## src/rtl/fft_8_frame_ctrl.sv

```systemverilog
// fft_8_frame_ctrl: serial-to-parallel frame sequencer around an 8-point FFT core.
// Loads 8 complex samples, pulses the core start, waits for done, captures
// the result and streams the 8 bins back out in order.
// Optional feature macro: FFT_CTRL_TIMEOUT_EN (abort a frame stuck in WAIT).
//
// Handshake semantics (both streams): a beat transfers on a rising edge where
// valid && ready are both high. A producer holding valid keeps its data stable
// until the transfer. in_ready and out_valid depend only on registered state.
module fft_8_frame_ctrl #(
  parameter int DW             = 16,
  parameter int N              = 8,
  parameter int TIMEOUT_CYCLES = 1024
) (
  input  logic            clk,
  input  logic            rst,
  input  logic            in_valid,
  output logic            in_ready,
  input  logic [DW-1:0]   in_real,
  input  logic [DW-1:0]   in_imag,
  output logic            out_valid,
  input  logic            out_ready,
  output logic [DW-1:0]   out_real,
  output logic [DW-1:0]   out_imag,
  output logic            out_last,
  output logic            core_start,
  output logic [N*DW-1:0] core_in_real,
  output logic [N*DW-1:0] core_in_imag,
  input  logic [N*DW-1:0] core_out_real,
  input  logic [N*DW-1:0] core_out_imag,
  input  logic            core_done,
  output logic            busy,
  output logic [15:0]     frame_cnt,
  output logic            err_timeout,
  output logic [1:0]      dbg_state
);

  typedef enum logic [1:0] {
    LOAD   = 2'd0,
    START  = 2'd1,
    WAIT   = 2'd2,
    UNLOAD = 2'd3
  } state_t;

  localparam logic [2:0] LAST_IDX = 3'(N - 1);

  state_t        state_q, state_d;
  logic [2:0]    idx_q, idx_d;
  logic [15:0]   frame_cnt_q, frame_cnt_d;
  logic          core_start_q;
  logic          in_we, out_we;
  logic          tmo_hit;
  logic [DW-1:0] in_re_q  [N];
  logic [DW-1:0] in_im_q  [N];
  logic [DW-1:0] out_re_q [N];
  logic [DW-1:0] out_im_q [N];

`ifdef FFT_CTRL_TIMEOUT_EN
  logic [15:0] wait_cnt_q;
  logic        err_q;

  // Timeout fires on the WAIT cycle that would take the counter to the limit;
  // a core_done in that same cycle takes priority.
  assign tmo_hit = (state_q == WAIT) && !core_done &&
                   (wait_cnt_q == 16'(TIMEOUT_CYCLES - 1));

  // Wait counter: cleared on the way into WAIT, counts WAIT cycles without done.
  always_ff @(posedge clk) begin
    if (rst) begin
      wait_cnt_q <= '0;
    end else if (state_q == START) begin
      wait_cnt_q <= '0;
    end else if (state_q == WAIT && !core_done) begin
      wait_cnt_q <= wait_cnt_q + 16'd1;
    end
  end

  // Sticky timeout flag, cleared only by reset.
  always_ff @(posedge clk) begin
    if (rst) begin
      err_q <= 1'b0;
    end else if (tmo_hit) begin
      err_q <= 1'b1;
    end
  end

  assign err_timeout = err_q;
`else
  assign tmo_hit     = 1'b0;
  assign err_timeout = 1'b0;
`endif

  // Next-state, index and buffer-write decisions.
  always_comb begin
    state_d     = state_q;
    idx_d       = idx_q;
    frame_cnt_d = frame_cnt_q;
    in_we       = 1'b0;
    out_we      = 1'b0;
    case (state_q)
      LOAD: begin
        if (in_valid) begin
          in_we = 1'b1;
          if (idx_q == LAST_IDX) begin
            idx_d   = '0;
            state_d = START;
          end else begin
            idx_d = idx_q + 3'd1;
          end
        end
      end
      START: begin
        state_d = WAIT;
      end
      WAIT: begin
        if (core_done) begin
          out_we  = 1'b1;
          idx_d   = '0;
          state_d = UNLOAD;
        end else if (tmo_hit) begin
          idx_d   = '0;
          state_d = LOAD;
        end
      end
      UNLOAD: begin
        if (out_ready) begin
          if (idx_q == LAST_IDX) begin
            idx_d       = '0;
            frame_cnt_d = frame_cnt_q + 16'd1;
            state_d     = LOAD;
          end else begin
            idx_d = idx_q + 3'd1;
          end
        end
      end
      default: state_d = LOAD;
    endcase
  end

  // Control registers; core_start is a register so it is glitch-free toward the core.
  always_ff @(posedge clk) begin
    if (rst) begin
      state_q      <= LOAD;
      idx_q        <= '0;
      frame_cnt_q  <= '0;
      core_start_q <= 1'b0;
    end else begin
      state_q      <= state_d;
      idx_q        <= idx_d;
      frame_cnt_q  <= frame_cnt_d;
      core_start_q <= (state_d == START);
    end
  end

  // Sample buffer (written in LOAD) and result buffer (captured on done in WAIT).
  always_ff @(posedge clk) begin
    if (rst) begin
      for (int k = 0; k < N; k++) begin
        in_re_q[k]  <= '0;
        in_im_q[k]  <= '0;
        out_re_q[k] <= '0;
        out_im_q[k] <= '0;
      end
    end else begin
      if (in_we) begin
        in_re_q[idx_q] <= in_real;
        in_im_q[idx_q] <= in_imag;
      end
      if (out_we) begin
        for (int k = 0; k < N; k++) begin
          out_re_q[k] <= core_out_real[DW*k +: DW];
          out_im_q[k] <= core_out_imag[DW*k +: DW];
        end
      end
    end
  end

  // Continuous packing of the sample buffer toward the core.
  always_comb begin
    core_in_real = '0;
    core_in_imag = '0;
    for (int k = 0; k < N; k++) begin
      core_in_real[DW*k +: DW] = in_re_q[k];
      core_in_imag[DW*k +: DW] = in_im_q[k];
    end
  end

  assign in_ready   = (state_q == LOAD);
  assign out_valid  = (state_q == UNLOAD);
  assign out_last   = (state_q == UNLOAD) && (idx_q == LAST_IDX);
  assign out_real   = out_re_q[idx_q];
  assign out_imag   = out_im_q[idx_q];
  assign core_start = core_start_q;
  assign busy       = (state_q == START) || (state_q == WAIT);
  assign frame_cnt  = frame_cnt_q;
  assign dbg_state  = state_q;

endmodule

```

## config.mk

```make
export PLATFORM = ihp-sg13g2
export DESIGN_NAME = fft_8_frame_ctrl
export DESIGN_NICKNAME = d
export VERILOG_FILES = /design/src/rtl/fft_8_frame_ctrl.sv
export SDC_FILE = /design/constraint.sdc
export NUM_CORES = 1
export LEC_CHECK = 0
export BUFFER_PORTS_ARGS = -buffer_cell sg13g2_buf_4
export CORE_AREA = 24 24 308 311
export CTS_CLUSTER_SIZE = 6
export DETAILED_ROUTE_END_ITERATION = 10
export DIE_AREA = 0 0 332 335
export PLACE_DENSITY_LB_ADDON = 0.3
export RECOVER_POWER = 100
export SLEW_MARGIN = 20
export SYNTH_ARGS = -nofsm -noshare
export SYNTH_HDL_FRONTEND = slang
export SYNTH_SLANG_ARGS = --single-unit
```

## constraint.sdc

```tcl
create_clock -name clk -period 2.3 [get_ports clk]
set_clock_uncertainty 0.1 [all_clocks]
set_input_delay 0.23 -clock clk [delete_from_list [all_inputs] [get_ports clk]]
set_output_delay 0.23 -clock clk [all_outputs]
set_load 0.005 [all_outputs]
```

# After elaboration in Yosys (flattened, before gate mapping)
# Memories as Yosys holds them, arrays and structs flattened. A register that Yosys moved wholly into a read port is not among the register bits.
# Cells that the tools add are included.
totals:
  regBits: 22
  ram_bits: 512
  in_bits: 293
  out_inout_bits: 312
  elab_cells: 91
  memories: 4
classes:
  n_addsub: 2
  n_eq_ne: 8
  n_mux: 49
  bitwise_logic: 16
  n_reduce_logical: 8
memory_table:
  columns: ["memory", "words", "width", "rd", "rd_ports_with_merged_regs", "write_ports", "line", "rtl"]
  rows:
  - ["in_im_q", 8, 16, 8, 0, 8, "53", "logic [DW-1:0] in_im_q [N];"]
  - ["in_re_q", 8, 16, 8, 0, 8, "52", "logic [DW-1:0] in_re_q [N];"]
  - ["out_im_q", 8, 16, 1, 1, 8, "55", "logic [DW-1:0] out_im_q [N];"]
  - ["out_re_q", 8, 16, 1, 1, 8, "54", "logic [DW-1:0] out_re_q [N];"]
ops:
  columns: ["op", "count"]
  rows:
  - ["$mux 16", 18]
  - ["$reduce_or 16->1", 2]
  - ["$mux 3", 10]
  - ["$add 16x1->16 const B", 1]
  - ["$or 1x1->1", 16]
  - ["$mux 1", 14]
  - ["$mux 2", 5]
  - ["$pmux 3 s3", 1]
  - ["$pmux 2 s4", 1]
  - ["$eq 2x1->1 const B", 2]
  - ["$eq 2x2->1 const B", 2]
  - ["$ne 2x2->1 const B", 2]
  - ["$reduce_and 4->1", 1]
  - ["$add 3x1->3 const B", 1]
  - ["$eq 3x3->1 const B", 1]
  - ["$reduce_and 3->1", 1]
  - ["$reduce_bool 3->1", 1]
  - ["$logic_not 2->1", 1]
  - ["$ne 2x1->1 const B", 1]
  - ["$logic_and 1x1->1", 1]
  - ["$logic_or 1x1->1", 1]

# Longest topological paths before layout
# Gate-level depths: netlist of the first run.
logic_depth:
  word_depth: 7
  ltp_mapped: 9
  ltp_nobuf: 5

# Worst setup path before layout of the first run
# No wires, ideal clock.
synth_path:
  path_type: "register to register"
  startpoint: "register state_q[0], in the netlist dbg_state[0]"
  endpoint: "memory in_im_q[4][0]"
  setup_ns: 0.122
  arrival_ns: 1.185
  required_time_ns: 2.078
  setup_slack_ns: 0.893
  stages_incl_launch_ff: 10
  path_buffers: 4
  period_less_slack_ns: 1.407
  path_cell_list: "dfrbpq_1 > buf_16 > or2_1 > buf_4 > inv_8 > nand4_1 > nor3_2 > buf_8 > buf_16 > mux2_1"
synth_rtl:
  columns: ["item", "line", "rtl"]
  rows:
  - ["start, declared", "46", "state_t state_q, state_d;"]
  - ["start signal, assigned", "147", "state_q <= state_d;"]
  - ["end, declared", "53", null]

==> flow_summary.toml, run 1 <==
[outcome]
status = "complete, but fails checks"
violations = "max-fanout violations"

[worst_hold_path]
hold_end = "in_im_q[7][15]"
hold_start = "in_imag[15]"
hp-class = "input port to register"
whs_path_depth = 3

[global_route]
grt_pass1_wl_um = 201000
grt_max_degree = 17
grt_pass1_vias = 22170
antenna_found_initial = 1
grt_overflow_total = 0
gr-usage-all-layers = 0.163

[sta]
period_share = 0.940
final.setup.worst_slack_ns = 0.137
hold_violations = 0
finalSetupViolCount = 0
period_needed_ns = 2.16
relSlewSlack = 0.750
fmax_mhz = 462
finalMaxSlewViolations = 0
max_slew.worst_pin.slew_ns = 0.628
finalSetupTns_ns = 0
drv_fanout = 1
rsz0062_at_grt = "false"

[pwr]
power.density_nw_per_um2 = 380
combPwrFrac = 0.055
p_switching_uw = 3960
cellInternalPower_uw = 20700
p_seq_frac = 0.521
p_clk_frac = 0.424
p_total_uw = 24600
p_leak_uw = 1.64
vdd_drop_max_mv = 5.01
swShare = 0.161

[clock_tree]
cts_tree = "done"
cts.reportedPaths.clkPinSlew_ns = 0.02
clockBufferDepth = 3
clockRootBuffer = "buf_16"
clock_sinks = 537
htreeDepth = 4
numCtsBuffers = 107
clock_latency_ns = 0.32
post_cts_resize_count = 0

[synth]
ys_seq_area_frac = 0.601
synthCells = 1999
synth_top_area_cell = "dfrbpq_1"
synth_warnings = 1
ys_ff_latch = 537
netlist_area_um2 = 43800
synthTopCellsByArea = "dfrbpq_1, mux2_1, a22oi_1"
yosysTopAreaCellShare = 0.601
syn_avg_cell_area_um2 = 21.9
yosysUniqueCellTypes = 34

[placement]
portBuffers = 603
place_ws_ns = 0.465
dpl.cell_count = 3175
dp_hpwl_um = 90400
place_congestion = 0.633

[routing]
postRouteAntennaNets = 0
drtIter0Drc = 2421
drc_errors = 0
wl_per_cell_um = 40.3
num_vias = 22365
wl_um = 144000
drt_first_pass_iters = 5
viasPerCell = 6.26
metal3_length_um = 58700
metal4_length_um = 13400
wl_metal2_um = 71600

[setup_path]
cp_data_required_time_ns = 1.97
r2r-start = "dbg_state[1]"
rr_worst_depth = 8
rrSetupSlack_ns = 0.18
path_max_fanout = 8
cp_slowest_stage_delay_ns = 0.41
worst-setup-path-type = "register to primary output"
end_kind = "primary output"
r2r_end = "out_im_q[5][12]"
path_cells = "buf_8, buf_2, mux4_1, mux2_1, dlygate4sd1_1"
cp.arrival_ns = 1.83
start_kind = "register"
cp_slowest_cell = "dfrbpq_1"

[final_layout]
nNetsFinal = 3862
layout-area-overhead-vs-synth_pct = 48.2
multi_input_area_um2 = 13500
num_antenna_cells = 0
register_area_um2 = 26300
n_fill_cell = 2430
drive_gt1_frac = 0.121
final_cells = 3574

[floorplanning]
chipHeight_um = 335
die_area_um2 = 111000
tap-cell-count = 0
die_w_um = 332
core-area_um2 = 80400
rows = 75
initial_utilization = 0.544
io_pins = 605

[job]
drv_cap = 0
[state kept, by name (all words and copies together), names as in the netlist, named ones only]
register	flops
core_start	1
dbg_state	2
frame_cnt	16
idx_q	3
in_im_q	128
in_re_q	128
out_im_q	128
out_re_q	128
[critical path, delay by kind of cell, from the launching register on]
kind     cells  cell delay (ns)
buf+inv      3             0.60
mux          2             0.50
flops        1             0.41
[repair_timing]
action	CTS	global route
setup buffers	0	0
endpoints found under the hold margin	338	0
hold buffers	285	0
[through the flow]
step,hold slack (ns),area [um2],util
6_report,0.0445,64900,0.807
5_1_grt,0.0107,64900,0.807
4_1_cts,0.00157,65800,0.818
3_5_place_dp,0.193,56000,0.696
3_3_place_gp,0.190,56000,0.696
2_1_floorplan,0.184,47700,-
[layer usage]
| metal | share of wire | global-route usage | vias to the layer above |
|---|---|---|---|
| Metal3 | 0.41 | 0.232 | 1445 |
| Metal1 | - | - | 9899 |
| Metal2 | 0.50 | 0.421 | 10991 |
| Metal5 | 0.0029 | 0.00128 | - |
| Metal4 | 0.093 | 0.0224 | 30 |
[logic make-up (layout without fill, tap and decap cells)]
group	count (synthesis)	count (layout)	share of synthesized area
flops	537	537	0.601
buf+inv	491	1530	0.0898
simple gates	324	324	0.0676
mux	321	321	0.162
compound gates	313	313	0.0755
xor+xnor	11	11	0.00365
other cells	2	538	0.000332
[cells in the final DEF (no fill, tap or decap), types with 3 or more instances in the layout]
cell type      synthesis  final
o21ai_1               41     41
tiehi                  1    537
nand2_1               40     40
nor3_1                 4      5
xnor2_1               10     10
inv_1                298    298
dlygate4sd1_1          0      6
buf_8                 14      5
nor4_1                 5      7
nor2b_1              225    225
dlygate4sd2_1          0    185
or3_1                  5      5
buf_4                 18    306
nand3b_1               3      3
a22oi_1              257    257
buf_1                 83    327
dfrbpq_1             537    537
mux2_1               257    257
mux4_1                64     64
nor2_1                11     11
and2_1                 6      6
nand4_1                5      5
buf_16                11    113
nand3_1                9      9
a21oi_1               13     13
dlygate4sd3_1          0    285
buf_2                 66      4
[final cells by class]
class,count,area share
Inverter,299,0.0253
Clock buffer,114,0.0794
Multi-Input combinational cell,969,0.208
Tie cell,538,0.0602
Timing Repair Buffer,1117,0.222
Sequential cell,537,0.405
[worst max path at each step]
stage / startpoint / endpoint
detailed placement: rst / in_re_q[6][9]
finish: register / out_real[0]
floorplan: dbg_state[0] / in_im_q[4][0]
CTS: register / out_imag[12]
global placement: dbg_state[0] / in_im_q[5][15]
global route: dbg_state[0] / in_im_q[4][13]
[power groups by stage]
stage | Combinational [uW] | Sequential, uW | Clock (uW)
CTS | 1300 | 12800 | 10300
global route | 1430 | 12800 | 10800
detailed placement | 971 | 12900 | 0
global placement | 959 | 12900 | 0
finish | 1360 | 12800 | 10500
floorplan | 457 | 12900 | 0
[Yosys cell counts]
library cell / instances
a21o_1: 2
a21oi_1: 13
a22oi_1: 257
and2_1: 6
and3_1: 2
buf_1: 83
buf_16: 11
buf_2: 66
buf_4: 18
buf_8: 14
dfrbpq_1: 537
inv_1: 298
inv_8: 1
mux2_1: 257
mux4_1: 64
nand2_1: 40
nand2b_1: 1
nand3_1: 9
nand3b_1: 3
nand4_1: 5
nor2_1: 11
nor2b_1: 225
nor3_1: 4
nor3_2: 3
nor4_1: 5
nor4_2: 2
o21ai_1: 41
or2_1: 1
or3_1: 5
or4_1: 2
tiehi: 1
tielo: 1
xnor2_1: 10
xor2_1: 1
(Power assumes the default switching activity.)
==> run 2: changes to the inputs <==
CAP_MARGIN = 20   (was default)
CORE_AREA = 24 24 324 327   (was 24 24 308 311)
DIE_AREA = 0 0 348 351   (was 0 0 332 335)
clock period = 1.8 ns   (was 2.3 ns; I/O delays follow)
==> flow_summary.toml, run 2 (synthesis results as in run 1) <==
[routing]
drc_errors = 0
wl_um = 139000
drt_first_pass_iters = 7
wl_per_cell_um = 38.8
viasPerCell = 5.89
num_vias = 21054
drtIter0Drc = 1688
postRouteAntennaNets = 0

[global_route]
grt_pass1_vias = 21742
antenna_found_initial = 0
gr-usage-all-layers = 0.143
grt_max_degree = 17
grt_pass1_wl_um = 192000
grt_overflow_total = 0

[sta]
fmax_mhz = 579
relSlewSlack = 0.854
hold_violations = 0
period_needed_ns = 1.73
period_share = 0.959
max_slew.worst_pin.slew_ns = 0.366
drv_fanout = 1
final.setup.worst_slack_ns = 0.0731
finalSetupViolCount = 0
finalMaxSlewViolations = 0
rsz0062_at_grt = "false"
finalSetupTns_ns = 0

[setup_path]
start_kind = "register"
path_max_fanout = 8
end_kind = "register"
cp_data_required_time_ns = 1.92
rr_worst_depth = 6
cp.arrival_ns = 1.84
r2r_end = "in_re_q[0][3]"
worst-setup-path-type = "register to register"
rrSetupSlack_ns = 0.07
r2r-start = "dbg_state[0]"

[floorplanning]
core-area_um2 = 89600
chipHeight_um = 351
initial_utilization = 0.489
rows = 79
io_pins = 605
die_area_um2 = 122000
tap-cell-count = 0
die_w_um = 348

[pwr]
p_switching_uw = 5040
p_leak_uw = 2.15
combPwrFrac = 0.055
vdd_drop_max_mv = 14.2
swShare = 0.160
power.density_nw_per_um2 = 484
p_seq_frac = 0.521
p_clk_frac = 0.424
cellInternalPower_uw = 26400

[clock_tree]
htreeDepth = 4
numCtsBuffers = 107
clock_sinks = 537
cts.reportedPaths.clkPinSlew_ns = 0.02
cts_tree = "done"
cts_setup_buffers = 0
clock_latency_ns = 0.33
clockBufferDepth = 3
clockRootBuffer = "buf_16"

[final_layout]
final_cell_mix = "tiehi, dfrbpq_1, buf_4, buf_1, inv_1"
drive_gt1_frac = 0.132
num_antenna_cells = 0
mostFrequentLayoutCell = "tiehi"
layout-area-overhead-vs-synth_pct = 48.6
nNetsFinal = 3865

[worst_hold_path]
hp-class = "input port to register"
whs_path_depth = 5
hold_start = "out_ready"
hold_end = "frame_cnt[0]"

[placement]
portBuffers = 603
place_congestion = 0.628
place_ws_ns = 0.141
dp_hpwl_um = 93400

[outcome]
violations = "max-fanout violations"
status = "complete, but fails checks"

[job]
drv_cap = 0
## run 2: cell types whose count changed in the layout (fill, tap and decap cells not counted), sizes merged
cell / previous run / this run
buf: 755 / 772
dlygate4sd2: 185 / 171
dlygate4sd1: 6 / 2
dlygate4sd3: 285 / 289
## run 2: final cells by class
class	count	area, um2
Clock buffer	114	5150
Fill cell	3414	24500
Inverter	299	1640
Multi-Input combinational cell	969	13500
Sequential cell	537	26300
Tie cell	538	3900
Timing Repair Buffer	1120	14600
## run 2: power by group through the flow
| stage | combinational [uW] | clock (uW) | sequential [uW] |
|---|---|---|---|
| 2_1_floorplan | 583 | 0 | 16500 |
| 3_3_place_gp | 1250 | 0 | 16500 |
| 3_5_place_dp | 1270 | 0 | 16500 |
| 4_1_cts | 1690 | 13200 | 16400 |
| 5_1_grt | 1820 | 13800 | 16400 |
| 6_report | 1730 | 13400 | 16400 |
## run 2: how the worst max path moves through the flow
stage	startpoint	endpoint	slack (ns)	depth (start not counted)
floorplan	dbg_state[0]	in_im_q[4][0]	0.39	9
global placement	dbg_state[0]	in_re_q[4][3]	0.19	7
detailed placement	dbg_state[0]	in_re_q[4][2]	0.14	7
CTS	register	out_real[9]	0.03	6
global route	rst	in_re_q[5][3]	0.002	9
finish	dbg_state[0]	in_re_q[0][3]	0.07	6
## run 2: per-layer routing
metal	track usage	up-vias	wire length (um)
Metal1	-	9904	-
Metal2	0.344	10133	67200
Metal3	0.229	988	62600
Metal4	0.0136	29	8560
Metal5	0.000306	-	356
## run 2: worst max-delay path: stages (launching register included)
cell and delay (ns):
dfrbpq_1 0.24, or2_1 0.22, nor4_2 0.22, nand3_1 0.17
buf_1 0.23, buf_1 0.24, mux2_1 0.20
## run 2: metrics by stage
step           hold WS, ns  total power (uW)  instances  instance area (um2)  utilization
2_1_floorplan        0.184             17100       2535                47700            -
3_5_place_dp         0.193             17800       3174                56100        0.626
3_3_place_gp         0.190             17800       3173                56100        0.626
5_1_grt             0.0204             32000       3577                65100        0.727
6_report            0.0989             31500       3577                65100        0.727
4_1_cts             0.0474             31300       3577                66000        0.737
## run 2: what timing repair did
item / CTS / global route
pin swaps: 0 / 0
setup endpoints to repair: 24 / 12
resized for setup: 8 / 5
hold buffers: 289 / 0
cloned: 0 / 0
endpoints found under the hold margin: 515 / 0
==> run 3: changes to the inputs <==
CELL_PAD_IN_SITES_DETAIL_PLACEMENT = 1   (was default)
CELL_PAD_IN_SITES_GLOBAL_PLACEMENT = 2   (was default)
CORE_AREA = 24 24 384 387   (was 24 24 324 327)
DIE_AREA = 0 0 408 411   (was 0 0 348 351)
==> flow_summary.toml, run 3 (synthesis results as in run 1) <==
[outcome]
status = "complete, but fails checks"
violations = "max-fanout violations"

[setup_path]
start_kind = "register"
r2r-start = "dbg_state[0]"
worst-setup-path-type = "register to register"
cp.arrival_ns = 1.84
r2r_end = "in_re_q[6][7]"
end_kind = "register"
rr_worst_depth = 7
path_max_fanout = 8
cp_data_required_time_ns = 1.92
rrSetupSlack_ns = 0.08

[sta]
rsz0062_at_grt = "true"
fmax_mhz = 582
hold_violations = 0
relSlewSlack = 0.848
final.setup.worst_slack_ns = 0.0817
period_needed_ns = 1.72
max_slew.worst_pin.slew_ns = 0.382
finalMaxSlewViolations = 0
drv_fanout = 1
period_share = 0.955
finalSetupViolCount = 0

[routing]
drt_first_pass_iters = 5
num_vias = 19243
wl_um = 136000
postRouteAntennaNets = 0
viasPerCell = 5.38
drtIter0Drc = 849
wl_per_cell_um = 37.9
drc_errors = 0

[clock_tree]
numCtsBuffers = 107
clockRootBuffer = "buf_16"
cts.reportedPaths.clkPinSlew_ns = 0.02
cts_setup_buffers = 0
clock_sinks = 537
cts_tree = "done"
clock_latency_ns = 0.34
clockBufferDepth = 3
htreeDepth = 4

[final_layout]
nNetsFinal = 3866
final_cell_mix = "dfrbpq_1, tiehi, buf_4, inv_1, dlygate4sd3_1"
num_antenna_cells = 0
drive_gt1_frac = 0.138
layout-area-overhead-vs-synth_pct = 48.9
finalInstanceArea_um2 = 65200

[pwr]
p_total_uw = 31300
power.density_nw_per_um2 = 481
vdd_drop_max_mv = 10.7
p_leak_uw = 4.20

[worst_hold_path]
hold_end = "idx_q[0]"
hold_start = "rst"
hp-class = "input port to register"
whs_path_depth = 3

[floorplanning]
initial_utilization = 0.339
die_area_um2 = 168000
core-area_um2 = 129000
die_w_um = 408
io_pins = 605
rows = 95
tap-cell-count = 0
chipHeight_um = 411

[global_route]
grt_max_degree = 17
gr-usage-all-layers = 0.103
grt_pass1_vias = 21655
antenna_found_initial = 3
grt_overflow_total = 0
grt_pass1_wl_um = 192000

[placement]
portBuffers = 603
place_ws_ns = 0.0907
place_area_um2 = 56200
place_congestion = 0.629
dp_hpwl_um = 103000

[job]
drv_cap = 0
run 3: changes by cell type in the layout (fill, tap and decap cells not counted):
cell | before | now
dlygate4sd1_1 | 2 | 0
dfrbpq_1 | 536 | 537
buf_2 | 19 | 26
buf_4 | 322 | 335
dlygate4sd2_1 | 171 | 174
buf_1 | 305 | 287
nor3_1 | 7 | 4
dfrbpq_2 | 1 | 0
nor3_2 | 0 | 3
dlygate4sd3_1 | 289 | 288
buf_8 | 13 | 12
run 3: layout make-up:
cell class / count / area [um2]
clock buffers: 114 / 5150
fillers: 8093 / 64100
inverters: 299 / 1640
multi-input cells: 969 / 13500
flip-flops and latches: 537 / 26300
tie cells: 538 / 3900
repair buffers: 1121 / 14700
run 3: critical path, stage by stage, from the launching register on:
cell	delay, ns
dfrbpq_1	0.23
or2_1	0.22
inv_8	0.04
nand4_1	0.26
nor3_2	0.14
buf_1	0.22
buf_2	0.21
mux2_1	0.19
run 3: worst max path at each step:
stage | from | end | slack, ns | depth (start not counted)
2_1_floorplan | dbg_state[0] | in_im_q[4][0] | 0.39 | 9
4_1_cts | register | out_imag[3] | 0.005 | 5
5_1_grt | register | out_real[6] | -0.03 | 5
3_5_place_dp | dbg_state[0] | in_re_q[2][5] | 0.09 | 6
6_report | dbg_state[0] | in_re_q[6][7] | 0.08 | 7
3_3_place_gp | dbg_state[0] | in_re_q[2][7] | 0.13 | 6
run 3: per-layer routing:
layer | track usage | routed length (um) | vias to the layer above
Metal4 | 0.00453 | 2590 | 6
Metal2 | 0.246 | 71100 | 9126
Metal5 | 0.000406 | 180 | -
Metal1 | - | - | 9878
Metal3 | 0.169 | 61700 | 233
run 3: what timing repair did:
action,4_1_cts,5_1_grt
endpoints found under the setup margin,18,26
resized for setup,7,11
hold endpoints to repair,512,0
hold buffers,288,0
run 3: report_power, final:
part           switching, uW  internal (uW)  total [uW]
Combinational            733            973        1710
Sequential              60.7          16300       16400
Clock                   4100           9130       13200
run 3: through the flow:
step	utilization	setup TNS (ns)	instances	hold WS, ns
2_1_floorplan	-	0	2535	0.184
3_3_place_gp	0.434	0	3176	0.190
3_5_place_dp	0.434	0	3176	0.195
4_1_cts	0.511	0	3578	0.0174
5_1_grt	0.504	-0.203	3578	0.0446
6_report	0.504	0	3578	0.0645
